==> config.mk <==
export PLATFORM = ihp-sg13g2
export DESIGN_NAME = if_fetch_ctrl
export DESIGN_NICKNAME = d
export VERILOG_FILES = /design/src/rtl/if_fetch_ctrl_pkg.sv /design/src/rtl/if_fetch_ctrl_fetch_fifo.sv /design/src/rtl/if_fetch_ctrl.sv
export SDC_FILE = /design/constraint.sdc
export NUM_CORES = 1
export LEC_CHECK = 0
export BUFFER_PORTS_ARGS = -buffer_cell sg13g2_buf_4
export CAP_MARGIN = 15
export CORE_UTILIZATION = 50
export DETAILED_ROUTE_END_ITERATION = 12
export PLACE_DENSITY = 0.76
export SETUP_SLACK_MARGIN = 0.05
export SLEW_MARGIN = 20
export SYNTH_ARGS = -nofsm -noshare
export SYNTH_HDL_FRONTEND = slang
export SYNTH_SLANG_ARGS = --single-unit
export TNS_END_PERCENT = 50
==> constraint.sdc <==
create_clock -name clk -period 1.1 [get_ports clk]
set_input_delay 0.22 -clock clk [delete_from_list [all_inputs] [get_ports clk]]
set_output_delay 0.22 -clock clk [all_outputs]
set_load 0.01 [all_outputs]
==> src/rtl/if_fetch_ctrl_pkg.sv <==
// Shared definitions for the instruction-fetch sequencer: defaults, FSM states, FIFO entry layout.
package if_fetch_ctrl_pkg;

  localparam logic [31:0] RESET_PC_DEF = 32'h0000_3000;
  localparam int unsigned IM_AW_DEF    = 10;

  typedef enum logic {
    ST_RUN   = 1'b0,
    ST_FAULT = 1'b1
  } fetch_state_e;

  // {fault, pc, instr}
  typedef struct packed {
    logic        fault;
    logic [31:0] pc;
    logic [31:0] instr;
  } fetch_entry_t;

  localparam int unsigned ENTRY_W = $bits(fetch_entry_t);

endpackage

==> src/rtl/if_fetch_ctrl_fetch_fifo.sv <==
// Small synchronous FIFO with flush and asynchronous clear; output reads 0 when empty.
module fetch_fifo #(
  parameter int unsigned WIDTH = 65,
  parameter int unsigned DEPTH = 2
) (
  input  logic                       clk,
  input  logic                       reset,
  input  logic                       push,
  input  logic                       pop,
  input  logic                       flush,
  input  logic [WIDTH-1:0]           din,
  output logic [WIDTH-1:0]           dout,
  output logic [$clog2(DEPTH):0]     count
);

  localparam int unsigned AW = (DEPTH > 1) ? $clog2(DEPTH) : 1;
  localparam int unsigned CW = $clog2(DEPTH) + 1;

  logic [WIDTH-1:0] r_mem [DEPTH];
  logic [AW-1:0]    r_rd_ptr;
  logic [AW-1:0]    r_wr_ptr;
  logic [CW-1:0]    r_count;

  function automatic logic [AW-1:0] ptr_inc(input logic [AW-1:0] p);
    return (p == AW'(DEPTH - 1)) ? '0 : p + AW'(1);
  endfunction

  // Storage write; when full with a same-cycle pop, the slot being read is the one rewritten.
  always_ff @(posedge clk) begin
    if (push && !flush) begin
      r_mem[r_wr_ptr] <= din;
    end
  end

  // Pointers and occupancy; flush discards everything, including a same-cycle push/pop.
  always_ff @(posedge clk or posedge reset) begin
    if (reset) begin
      r_rd_ptr <= '0;
      r_wr_ptr <= '0;
      r_count  <= '0;
    end else if (flush) begin
      r_rd_ptr <= '0;
      r_wr_ptr <= '0;
      r_count  <= '0;
    end else begin
      if (push) r_wr_ptr <= ptr_inc(r_wr_ptr);
      if (pop)  r_rd_ptr <= ptr_inc(r_rd_ptr);
      case ({push, pop})
        2'b10:   r_count <= r_count + CW'(1);
        2'b01:   r_count <= r_count - CW'(1);
        default: r_count <= r_count;
      endcase
    end
  end

  assign dout  = (r_count != '0) ? r_mem[r_rd_ptr] : '0;
  assign count = r_count;

endmodule

==> src/rtl/if_fetch_ctrl.sv <==
// Instruction-fetch sequencer: owns the fetch PC, drives the IM index, buffers {pc, instr}
// pairs for decode and handles redirects and fetch faults.
module if_fetch_ctrl
  import if_fetch_ctrl_pkg::*;
#(
  parameter logic [31:0] RESET_PC  = RESET_PC_DEF,
  parameter int unsigned IM_AW     = IM_AW_DEF,
  parameter int unsigned BUF_DEPTH = 2
) (
  input  logic             clk,
  input  logic             reset,
  output logic [IM_AW-1:0] im_index,
  input  logic [31:0]      im_rdata,
  input  logic             redirect_valid,
  input  logic [31:0]      redirect_pc,
  output logic             id_valid,
  input  logic             id_ready,
  output logic [31:0]      id_instr,
  output logic [31:0]      id_pc,
  output logic             id_fault,
  output logic [31:0]      fetch_pc
);

  localparam int unsigned CW = $clog2(BUF_DEPTH) + 1;

  fetch_state_e r_state;
  fetch_state_e w_state_nxt;
  logic [31:0]  r_pc;
  logic [31:0]  w_pc_nxt;
  logic         w_bad;
  logic         w_pop;
  logic         w_push;
  logic [CW-1:0] w_count;
  fetch_entry_t w_din;
  fetch_entry_t w_dout;

  assign w_bad = (r_pc[1:0] != 2'b00) ||
                 (r_pc[31:IM_AW+2] != RESET_PC[31:IM_AW+2]);

  assign id_valid = (w_count != '0);
  assign w_pop    = id_valid && id_ready;
  assign w_push   = (r_state == ST_RUN) && !redirect_valid &&
                    ((w_count < CW'(BUF_DEPTH)) || w_pop);

  // PC and FSM state register.
  always_ff @(posedge clk or posedge reset) begin
    if (reset) begin
      r_pc    <= RESET_PC;
      r_state <= ST_RUN;
    end else begin
      r_pc    <= w_pc_nxt;
      r_state <= w_state_nxt;
    end
  end

  // Next PC/state and push payload; redirect overrides any fetch activity.
  always_comb begin
    w_pc_nxt       = r_pc;
    w_state_nxt    = r_state;
    w_din.fault    = w_bad;
    w_din.pc       = r_pc;
    w_din.instr    = w_bad ? '0 : im_rdata;
    if (redirect_valid) begin
      w_pc_nxt    = redirect_pc;
      w_state_nxt = ST_RUN;
    end else if (w_push) begin
      if (w_bad) begin
        w_state_nxt = ST_FAULT;
      end else begin
        w_pc_nxt = r_pc + 32'd4;
      end
    end
  end

  fetch_fifo #(
    .WIDTH (ENTRY_W),
    .DEPTH (BUF_DEPTH)
  ) u_fifo (
    .clk   (clk),
    .reset (reset),
    .push  (w_push),
    .pop   (w_pop),
    .flush (redirect_valid),
    .din   (w_din),
    .dout  (w_dout),
    .count (w_count)
  );

  assign im_index = r_pc[IM_AW+1:2];
  assign fetch_pc = r_pc;
  assign id_instr = w_dout.instr;
  assign id_pc    = w_dout.pc;
  assign id_fault = w_dout.fault;

endmodule

# Word level (Yosys, flattened, before mapping)

Memories as Yosys holds them, arrays and structs flattened.
Index checks and enable logic that the tools add are counted.

Memories: 1
Word-level logic and storage cells: 50
Output and inout bits: 108
Input bits: 68
Memory bits (writable): 130
Register bits: 37

Bitwise gates (word level): 1
Add/subtract/negate cells: 5
Magnitude comparators: 1
Reductions and logical operators: 15
Multiplexer cells: 18
Equal/unequal tests: 4

Memories:

| name         | depth | width | rd ports | clocked after memory_dff | wr ports | line                           | source |
|---|---|---|---|---|---|---|---|
| u_fifo.r_mem | 2     | 65    | 1        | 0                        | 1        | if_fetch_ctrl_fetch_fifo.sv:19 | `logic [WIDTH-1:0] r_mem [DEPTH];` |

Operator list:

| cell                    | count |
|---|---|
| $mux W32                | 4 |
| $mux W65                | 1 |
| $add A32 B3 Y32 const B | 1 |
| $ne A20 B2 Y1 const B   | 1 |
| $mux W1                 | 11 |
| $reduce_bool A2 Y1      | 5 |
| $logic_and A1 B1 Y1     | 4 |
| $pmux W2 S2             | 1 |
| $reduce_and A2 Y1       | 2 |
| $reduce_bool A3 Y1      | 1 |
| $add A1 B1 Y1 const B   | 2 |
| $add A2 B1 Y2 const B   | 1 |
| $eq A2 B1 Y1 const B    | 1 |
| $eq A2 B2 Y1 const B    | 1 |
| $logic_or A1 B1 Y1      | 2 |
| $lt A2 B2 Y1 const B    | 1 |
| $mux W2                 | 1 |
| $ne A2 B2 Y1 const B    | 1 |
| $sub A2 B1 Y2 const B   | 1 |
| $logic_not A1 Y1        | 1 |
| $not A1 Y1              | 1 |

# Longest topological paths before layout

Gate-level depths: netlist (run 1).

Word-level depth: 7
Gate-level depth with buffers: 9
Mapped depth without buffers: 5

# Modules after synthesis

A second synthesis (run 1) with hierarchy kept.

Cells, all modules: 760
Area total of the unflattened synthesis: 15180.8 um2

Modules (own cells, without submodules):

| module        | cells an instance | sequential area each (um2) | times used | area each (um2) |
|---|---|---|---|---|
| fetch_fifo    | 517               | 6564.5                     | 1          | 11445.2 |
| if_fetch_ctrl | 243               | 1616.6                     | 1          | 3735.6 |

# Least setup slack after synthesis (run 1)

No wires, ideal clock.

Path kind: register -> register
Start: register r_pc[13] (netlist: fetch_pc[13])
End: register r_pc[11] (netlist: fetch_pc[11])
Required time: 0.981 ns
Arrival: 1.070 ns
Period minus slack after synthesis: 1.189 ns
Cell stages (with the launch flop): 7
Path buffers: 1
Library setup time: 0.119 ns
Slack: -0.089 ns
Path through: dfrbpq_1 nor4_2 nand4_1 buf_4 nor4_1 mux2_1 a21o_1

Longest elaborated chain between the ends: 4

Ends and longest elaborated chain:

| element                            | line                | source |
|---|---|---|
| start, declared                    | if_fetch_ctrl.sv:28 | `logic [31:0] r_pc;` |
| start signal, assigned             | if_fetch_ctrl.sv:51 | `r_pc <= w_pc_nxt;` |
| $ne A20 B2 Y1                      | if_fetch_ctrl.sv:38 | `(r_pc[31:IM_AW+2] != RESET_PC[31:IM_AW+2]);` |
| $logic_or A1 B1 Y1                 | if_fetch_ctrl.sv:37 | `assign w_bad = (r_pc[1:0] != 2'b00) \|\|` |
| $ne A2 B2 Y1 (no source line)      | n/a                 |  |
| $reduce_and A2 Y1 (no source line) | n/a                 |  |

Every way passes these cells.
A chain may end at the register's enable or synchronous reset.

# Worst setup path after layout (run 1)

Start: register r_pc[25] (netlist: fetch_pc[25])
End: register r_pc[11] (netlist: fetch_pc[11])

Same word-level chain as after synthesis.

==> results of run 1 <==
## tightest hold or removal path, cell delays in order
cell and delay, ns:
buf_4 0.06, nand2_1 0.03, o21ai_1 0.04
## flip-flops by register name, indices dropped and copies added, names as in the netlist
register,flops
fetch_pc,32
r_state,1
u_fifo.count,2
u_fifo.r_mem,130
u_fifo.r_rd_ptr,1
u_fifo.r_wr_ptr,1
## logic make-up after synthesis
logic type,after synthesis,synth area share [%]
other cells,1,0.0501
flops,167,56.5
simple gates,291,16.6
buf+inv,111,6.08
xor+xnor,10,1.00
mux,79,9.90
compound gates,157,9.87
## power by group through the flow
stage,Clock [mW],Combinational (mW),Sequential [mW]
2_1_floorplan,0,1.20,9.73
4_1_cts,6.36,2.76,9.75
5_1_grt,6.65,3.27,9.84
3_3_place_gp,0,2.20,9.78
3_5_place_dp,0,2.24,9.81
6_report,6.34,3.07,9.77
## synthesized netlist by cell type (2+ instances only)
cell type / n / area share, %
dfrbpq_1: 167 / 57
nor2_1: 8 / 0.40
nand4_1: 7 / 0.53
buf_2: 13 / 0.81
o21ai_1: 86 / 5.4
nand3_1: 4 / 0.25
nor4_2: 5 / 0.75
xor2_1: 5 / 0.50
inv_1: 8 / 0.30
inv_2: 2 / 0.10
xnor2_1: 5 / 0.50
buf_4: 9 / 0.90
nand2_1: 183 / 9.2
nand2b_1: 66 / 4.1
nor2b_1: 3 / 0.19
nor4_1: 6 / 0.45
nor3_1: 5 / 0.31
buf_1: 79 / 4.0
a21oi_1: 69 / 4.3
mux2_1: 79 / 9.9
## stage by stage
step / utilization [%] / worst slack [ns] / cells
5_1_grt: 83.0 / -0.449 / 1265
4_1_cts: 79.3 / -0.246 / 1247
6_report: 83.0 / -0.305 / 1265
3_5_place_dp: 67.6 / -0.284 / 1175
2_1_floorplan: - / -0.0381 / 945
3_3_place_gp: 67.6 / -0.187 / 1174
## area by class of cell
type                            instances  area, um2  area share [%]
Sequential cell                       167       8200            35.1
Timing Repair Buffer                  364       6630            28.3
Multi-Input combinational cell        537       6010            25.7
Clock buffer                           50       1510            6.46
Tie cell                              130        943            4.03
Inverter                               10       61.7           0.264
Clock inverter                          7       38.1           0.163
## metal layers
metal	share of wire [%]	vias to the layer above	wire length (um)	track usage (%)
Metal1	-	3590	-	-
Metal2	58	3107	19900	27.8
Metal3	39	153	13400	15.1
Metal4	2.8	0	954	0.116
Metal5	0	-	0	0
## final timing paths
check	cells after the start	slack, ns	end
max in group asynchronous	3	0.63	fetch_pc[13]
worst min-delay path	3	0.02	fetch_pc[2]
min in group asynchronous	2	0.26	fetch_pc[24]
worst max register to register	7	-0.31	fetch_pc[11]
worst min register to register	2	0.28	u_fifo.r_mem[1][8]
worst max-delay path	7	-0.31	fetch_pc[11]
## what timing repair did
item / 4_1_cts / 5_1_grt
gates resized for setup: 206 / 91
setup buffers: 15 / 9
pin swaps: 92 / 34
hold buffers: 0 / 9
endpoints found under the hold margin: 0 / 12
endpoints found under the setup margin: 193 / 223
==> flow_summary.json, run 1 <==
{
  "initial_core_util_pct": 51.4,
  "io_buffer_count": 175,
  "clock_power_share_pct": 33.0,
  "grt_usage_pct": 10.4,
  "required_ns": 1.35,
  "crit_top_cell": "nor4_2",
  "avgSynthCellArea_um2": 17.7,
  "whs_ns": 0.0170,
  "pwr-share-seq_pct": 51.0,
  "die_h_um": 205,
  "p_leak_nw": 581,
  "finalHoldViolCount": 0,
  "slew_headroom_pct": 89.0,
  "drtIter0Drc": 253,
  "finalCriticalPeriod_ns": 1.41,
  "area_delta_synth_final_pct": 61.6,
  "drc": 0,
  "core_area_um2": 28200,
  "r2r_start": "fetch_pc[25]",
  "swShare_pct": 18.4,
  "dp_hpwl_um": 23700,
  "io_pins": 176,
  "n_fill_cell": 948,
  "power.density_nw_per_um2": 820,
  "p_switching_mw": 3.53,
  "wire_per_inst_um": 27.0,
  "path_clk_slew_ns": 0.03,
  "fin_ws_ns": -0.305,
  "taps": 0,
  "grt_pass1_vias": 7121,
  "cap_violations": 0,
  "row_count": 44,
  "gp_congestion": 0.514,
  "fmax_mhz": 712,
  "crit_buf_inv": 2,
  "place_area_um2": 19100,
  "ys_seq_elements": 167,
  "critPathSlowestCell": "nand4_1",
  "hold_class": "in2reg",
  "root_buffer": "buf_8",
  "fin_area_um2": 23400,
  "status": "complete, but fails checks",
  "die-area_um2": 42100,
  "finalSetupViolations": 146,
  "finalClockSkew_ns": 0.0137,
  "cts_buffers": 49,
  "crit_chain": "nor4_2 -> nand4_1 -> buf_4 -> buf_1 -> nor4_2 -> mux2_1 -> a21o_1",
  "via_per_inst": 5.42,
  "h-tree-depth": 5,
  "cts_tree": "done",
  "antenna_cells": 0,
  "cp-start-kind": "flip-flop",
  "min-delay-start": "redirect_pc[2]",
  "final_common_cell": "dfrbpq_1",
  "clock_latency_ns": 0.38,
  "fanout_violations": 1,
  "cp-end-kind": "flip-flop",
  "crit_family": "simple AND/OR/NAND/NOR gates",
  "antenna_found_initial": 0,
  "setup_tns_ns": -27.72,
  "violations": "max-fanout violations, negative setup slack",
  "drive_above_1_share_pct": 39.3,
  "dr.pass1.iters": 5,
  "total_power_mw": 19.2,
  "grt_pass1_wl_um": 50100,
  "critPathArrivalTime_ns": 1.66,
  "peakVddDrop_v": 0.0303,
  "path_class": "reg2reg",
  "synthesis.area_um2": 14500,
  "cts_buffer_depth": 3,
  "p_int_mw": 15.6,
  "drtAntennaViolNets": 0,
  "yosys_warnings": 1,
  "clock-sinks": 167,
  "min_period_over_period_pct": 128,
  "path_max_fanout": 4,
  "ys_types": 27,
  "die_w_um": 205,
  "yosys_most_used_dff": "dfrbpq_1",
  "cpPeakStageDelay_ns": 0.21,
  "drt_wl_total_um": 34200,
  "vias": 6850,
  "cp-startpoint": "fetch_pc[25]",
  "nNetsFinal": 1327,
  "rsz0062_at_grt": "yes",
  "grt_max_degree": 17,
  "tightest_slew_ns": 0.277,
  "finalMaxSlewViolations": 0,
  "syn_inst": 816,
  "final_cell_mix": "dfrbpq_1 (154), buf_4 (150), nand2_1 (142), tiehi (130), buf_8 (120)",
  "synth_seq_area_share_pct": 56.5,
  "p_comb_share_pct": 16.0,
  "gr-total-overflow": 0
}
No activity file was read; power rests on OpenSTA's default activity.
==> inputs of run 2 (changes only) <==
--- a/config.mk
+++ b/config.mk
@@ -10,6 +10,7 @@
 export CORE_UTILIZATION = 50
 export DETAILED_ROUTE_END_ITERATION = 12
 export PLACE_DENSITY = 0.76
+export RECOVER_POWER = 25
 export SETUP_SLACK_MARGIN = 0.05
 export SLEW_MARGIN = 20
 export SYNTH_ARGS = -nofsm -noshare
==> run 2 against run 1 <==
The run still ends with max-fanout violations, negative setup slack unresolved; non-clock buffer count unchanged; clock-buffer cell count is the same; sequential power about the same; global-route usage is the same; clock skew is essentially flat; largest cell class unchanged.
==> flow_summary.json, run 2 (same netlist as run 1, synthesis figures left out) <==
{
  "status": "complete, but fails checks",
  "violations": "max-fanout violations, negative setup slack",
  "core_area_um2": 28200,
  "grt_usage_pct": 10.4,
  "cts_buffer_depth": 3,
  "hold_class": "in2reg",
  "dp_hpwl_um": 23700,
  "regMostFlops": "u_fifo.r_mem",
  "final_util_pct": 83.0,
  "antenna_cells": 0,
  "fin_ws_ns": -0.345,
  "die_w_um": 205,
  "n_fill_cell": 950,
  "drive_above_1_share_pct": 38.9,
  "multi_input_area_um2": 6010,
  "tightest_slew_ns": 0.277,
  "crit_family": "simple AND/OR/NAND/NOR gates",
  "place_ws_ns": -0.284,
  "finalSetupViolations": 147,
  "critPathArrivalTime_ns": 1.69,
  "regArea_um2": 8200,
  "setup_tns_ns": -29.06,
  "critPathSlowestCell": "nand4_1",
  "finalHoldViolCount": 0,
  "grt_max_degree": 17,
  "io_buffer_count": 175,
  "area_delta_synth_final_pct": 61.5,
  "grt_pass1_wl_um": 50100,
  "path_clk_slew_ns": 0.03,
  "cts_tree": "done",
  "slew_headroom_pct": 89.0,
  "placedCellCount": 1175,
  "min-delay-start": "redirect_pc[2]",
  "fanout_violations": 1,
  "dr.pass1.iters": 4,
  "gr-total-overflow": 0,
  "cpPeakStageDelay_ns": 0.22,
  "finalCriticalPeriod_ns": 1.44,
  "h-tree-depth": 5,
  "path_class": "reg2reg",
  "finalClockSkew_ns": 0.0132,
  "drtIter0Drc": 253,
  "cap_violations": 0,
  "root_buffer": "buf_8",
  "cp-start-kind": "flip-flop",
  "total_power_mw": 19.2,
  "grt_pass1_vias": 7121,
  "fmax_mhz": 692,
  "path_max_fanout": 4,
  "p_leak_nw": 581,
  "final_cell_mix": "dfrbpq_1 (154), buf_4 (148), nand2_1 (142), tiehi (130), buf_8 (120)",
  "crit_chain": "nor4_2 -> nand4_1 -> buf_4 -> nor4_2 -> buf_1 -> buf_1 -> nand4_1 -> nand3_1",
  "die_h_um": 205,
  "initial_core_util_pct": 51.4,
  "io_pins": 176,
  "clock_latency_ns": 0.38,
  "rsz0062_at_grt": "yes",
  "required_ns": 1.35,
  "crit_buf_inv": 3,
  "nNetsFinal": 1327,
  "drc": 0,
  "clock-sinks": 167,
  "largest_register_ffs": 130,
  "antenna_found_initial": 0,
  "cts_buffers": 49,
  "cp-startpoint": "fetch_pc[25]",
  "r2r_start": "fetch_pc[25]",
  "final_common_cell": "dfrbpq_1",
  "stdcell_count": 1265,
  "die-area_um2": 42100,
  "vias": 6820,
  "power.density_nw_per_um2": 820,
  "drtAntennaViolNets": 0,
  "gp_congestion": 0.514,
  "row_count": 44,
  "cp-end-kind": "flip-flop",
  "wire_per_inst_um": 27.0,
  "peakVddDrop_v": 0.0303,
  "drt_wl_total_um": 34100,
  "taps": 0,
  "finalMaxSlewViolations": 0,
  "min_period_over_period_pct": 131,
  "via_per_inst": 5.39
}
==> run 2: cell count changes in the layout (fill, tap and decap cells not counted), sizes merged <==
cell / before / now
buf: 405 / 404
dlygate4sd2: 0 / 1
==> run 2: final cells by class <==
type	count	area share [%]
multi-input combinational	537	25.7
tie	130	4.03
inverter	10	0.264
clock buffer	50	6.46
timing repair buffer	364	28.3
sequential	167	35.1
clock inverter	7	0.163
==> run 2: repair_timing <==
| item | in CTS | in global routing |
|---|---|---|
| hold endpoints to repair | 0 | 12 |
| pin swaps | 92 | 34 |
| hold buffers | 0 | 9 |
| gates resized for setup | 206 | 91 |
| setup buffers | 15 | 9 |
| endpoints found under the setup margin | 193 | 223 |
==> run 2: worst paths after layout <==
check	end	slack, ns	cells after the start
setup / recovery	fetch_pc[10]	-0.34	8
max in group asynchronous	u_fifo.r_wr_ptr	0.37	3
hold reg to reg	u_fifo.r_mem[1][8]	0.28	2
hold / removal	fetch_pc[2]	0.02	3
setup reg to reg	fetch_pc[10]	-0.34	8
min in group asynchronous	fetch_pc[24]	0.39	2
==> run 2: metrics by stage <==
| stage | instance area [um2] | hold slack (ns) |
|---|---|---|
| 6_report | 23400 | 0.0166 |
| 5_1_grt | 23400 | 0.000632 |
| 4_1_cts | 22300 | 0.00162 |
| 3_5_place_dp | 19100 | 0.276 |
| 3_3_place_gp | 19100 | 0.271 |
| 2_1_floorplan | 15600 | 0.262 |
==> run 2: worst register-to-register path: cells and delay by family (launching register included) <==
family,cells,stage delay (ns)
and+or+nand+nor,5,0.75
DFF,1,0.19
buffers and inverters,3,0.39
==> run 2: power breakdown <==
group / internal, mW / total (mW) / switching [mW]
sequential: 9.42 / 9.78 / 0.353
clock: 4.34 / 6.34 / 2.00
combinational: 1.88 / 3.06 / 1.19
==> run 2: metal layers <==
metal	share of wire [%]	global-route usage (%)	wire, um	vias up
Metal5	0.035	0	12	-
Metal1	-	-	-	3591
Metal3	39	15.1	13300	128
Metal4	2.3	0.116	784	2
Metal2	59	27.8	20000	3099
==> inputs of run 3 (changes only) <==
--- a/config.mk
+++ b/config.mk
@@ -7,9 +7,9 @@
 export LEC_CHECK = 0
 export BUFFER_PORTS_ARGS = -buffer_cell sg13g2_buf_4
 export CAP_MARGIN = 15
-export CORE_UTILIZATION = 50
+export CORE_UTILIZATION = 45
 export DETAILED_ROUTE_END_ITERATION = 12
-export PLACE_DENSITY = 0.76
+export PLACE_DENSITY = 0.69
 export RECOVER_POWER = 25
 export SETUP_SLACK_MARGIN = 0.05
 export SLEW_MARGIN = 20
==> run 3 against run 2 <==
The run still ends with max-fanout violations, negative setup slack unresolved; clock skew fell by 0.0089 ns; maximum frequency rose by 7.6%; hold slack improved by 0.0044 ns; clock power barely moved; largest cell class unchanged; flip-flop and latch count did not move; global-route usage fell by 1.4 points; clock-buffer cell count did not move; final area fell by 4.5%; critical path depth fell by 2; combinational power fell by 14%; worst setup slack improved by 0.10 ns; highest routed layer is now Metal4.
==> flow_summary.json, run 3 (same netlist as run 1, synthesis figures left out) <==
{
  "largest_register_ffs": 130,
  "metal4_wirelength_um": 393,
  "cp-start-kind": "flip-flop",
  "path_max_fanout": 6,
  "fanout_violations": 1,
  "hold_class": "in2reg",
  "antenna_found_initial": 0,
  "fmax_mhz": 745,
  "gp_congestion": 0.504,
  "crit_top_cell": "buf_8",
  "p_leak_nw": 817,
  "taps": 0,
  "slew_headroom_pct": 87.7,
  "finalCriticalPeriod_ns": 1.34,
  "clock_latency_ns": 0.37,
  "via_per_inst": 5.14,
  "finalClockSkew_ns": 0.00426,
  "top_layer": "Metal4",
  "required_ns": 0.88,
  "final_cell_mix": "buf_4 (176), dfrbpq_1 (157), nand2_1 (147), tiehi (130), buf_8 (103)",
  "cp-end-kind": "output port",
  "core_area_um2": 31800,
  "finalMaxSlewViolations": 0,
  "vias": 6415,
  "gr-total-overflow": 0,
  "fin_area_um2": 22300,
  "h-tree-depth": 5,
  "violations": "max-fanout violations, negative setup slack",
  "grt_pass1_vias": 6900,
  "dr.pass1.iters": 4,
  "drt_wl_total_um": 31200,
  "regArea_um2": 8200,
  "peakVddDrop_v": 0.0215,
  "cts_buffers": 49,
  "cts_buffer_depth": 3,
  "antenna_cells": 0,
  "power.density_nw_per_um2": 839,
  "critPathSlowestCell": "dfrbpq_2",
  "grt_max_degree": 17,
  "die_w_um": 214,
  "status": "complete, but fails checks",
  "rsz0062_at_grt": "yes",
  "root_buffer": "buf_8",
  "regMostFlops": "u_fifo.r_mem",
  "finalHoldViolCount": 0,
  "drtIter0Drc": 268,
  "drc": 0,
  "path_class": "reg2out",
  "metal3_length_um": 12900,
  "crit_family": "buffers and inverters",
  "cap_violations": 0,
  "area_delta_synth_final_pct": 54.3,
  "path_clk_slew_ns": 0.03,
  "finalSetupViolations": 145,
  "critPathArrivalTime_ns": 1.12,
  "tightest_slew_ns": 0.309,
  "wire_per_inst_um": 25.0,
  "nNetsFinal": 1310,
  "min_period_over_period_pct": 122,
  "cpPeakStageDelay_ns": 0.20,
  "cts_tree": "done",
  "drtAntennaViolNets": 0,
  "grt_pass1_wl_um": 47200,
  "io_buffer_count": 175,
  "multi_input_area_um2": 5880,
  "final_common_cell": "buf_4",
  "drive_above_1_share_pct": 36.7,
  "dp_hpwl_um": 23800,
  "io_pins": 176,
  "row_count": 47,
  "die-area_um2": 46000,
  "fin_ws_ns": -0.243,
  "wl_metal2_um": 18000,
  "clock-sinks": 167,
  "die_h_um": 214,
  "initial_core_util_pct": 45.5,
  "crit_chain": "buf_8 -> buf_16 -> buf_8 -> nand2b_1 -> a21oi_2 -> buf_8",
  "grt_usage_pct": 8.96,
  "n_fill_cell": 1415,
  "crit_buf_inv": 4,
  "place_ws_ns": -0.237,
  "place_area_um2": 19000
}
-- run 3: per-stage QoR --
| step | setup TNS [ns] | power, mW | util, % | instances | hold WS, ns |
|---|---|---|---|---|---|
| 2_1_floorplan | -0.180 | 10.9 | - | 945 | 0.262 |
| 3_3_place_gp | -13.45 | 12.0 | 59.7 | 1169 | 0.271 |
| 3_5_place_dp | -15.51 | 12.0 | 59.7 | 1169 | 0.276 |
| 4_1_cts | -23.30 | 18.6 | 67.8 | 1238 | 0.000399 |
| 5_1_grt | -35.21 | 19.4 | 70.2 | 1248 | -0.000965 |
| 6_report | -21.18 | 18.7 | 70.2 | 1248 | 0.0210 |
-- run 3: timing repair --
action	CTS	global route
hold buffers	2	6
gates resized for setup	137	81
pin swaps	51	38
setup endpoints to repair	192	230
hold endpoints to repair	2	7
setup buffers	10	5
-- run 3: final timing paths --
check / from / endpoint / slack, ns / cells after the start
min in group asynchronous: reset / u_fifo.r_wr_ptr / 0.36 / 2
worst min register to register: u_fifo.r_mem[1][30] / u_fifo.r_mem[1][30] / 0.28 / 2
worst max-delay path: u_fifo.r_rd_ptr / id_instr[12] / -0.24 / 6
worst min-delay path: im_rdata[31] / u_fifo.r_mem[1][31] / 0.02 / 3
max in group asynchronous: reset / u_fifo.count[0] / 0.44 / 3
worst max register to register: fetch_pc[26] / u_fifo.r_mem[0][30] / -0.18 / 9
-- run 3: worst register-to-register path: cells and delay by family, from the launching register on --
kind | cells | stage delay, ns
AND/OR/NAND/NOR | 4 | 0.44
buffers and inverters | 4 | 0.42
flip-flops | 1 | 0.18
AO/OA/AOI/OAI | 1 | 0.09
-- run 3: final cells by class --
cell class              instances  share of cell area [%]
multi-input cells             537                    26.3
clock inverters                 7                   0.171
clock buffers                  50                    6.77
repair buffers                347                    25.5
tie cells                     130                    4.22
inverters                      10                   0.341
flip-flops and latches        167                    36.7
-- run 3: per-layer routing --
layer | GRT usage, % | up-vias
Metal4 | 0 | 0
Metal5 | 0 | -
Metal2 | 23.0 | 2811
Metal3 | 13.7 | 53
Metal1 | - | 3551
-- run 3: where the power goes --
group          internal (mW)  switching, mW
Sequential              9.42          0.338
Combinational           1.59           1.04
Clock                   4.34           2.02
Total                   15.3           3.40
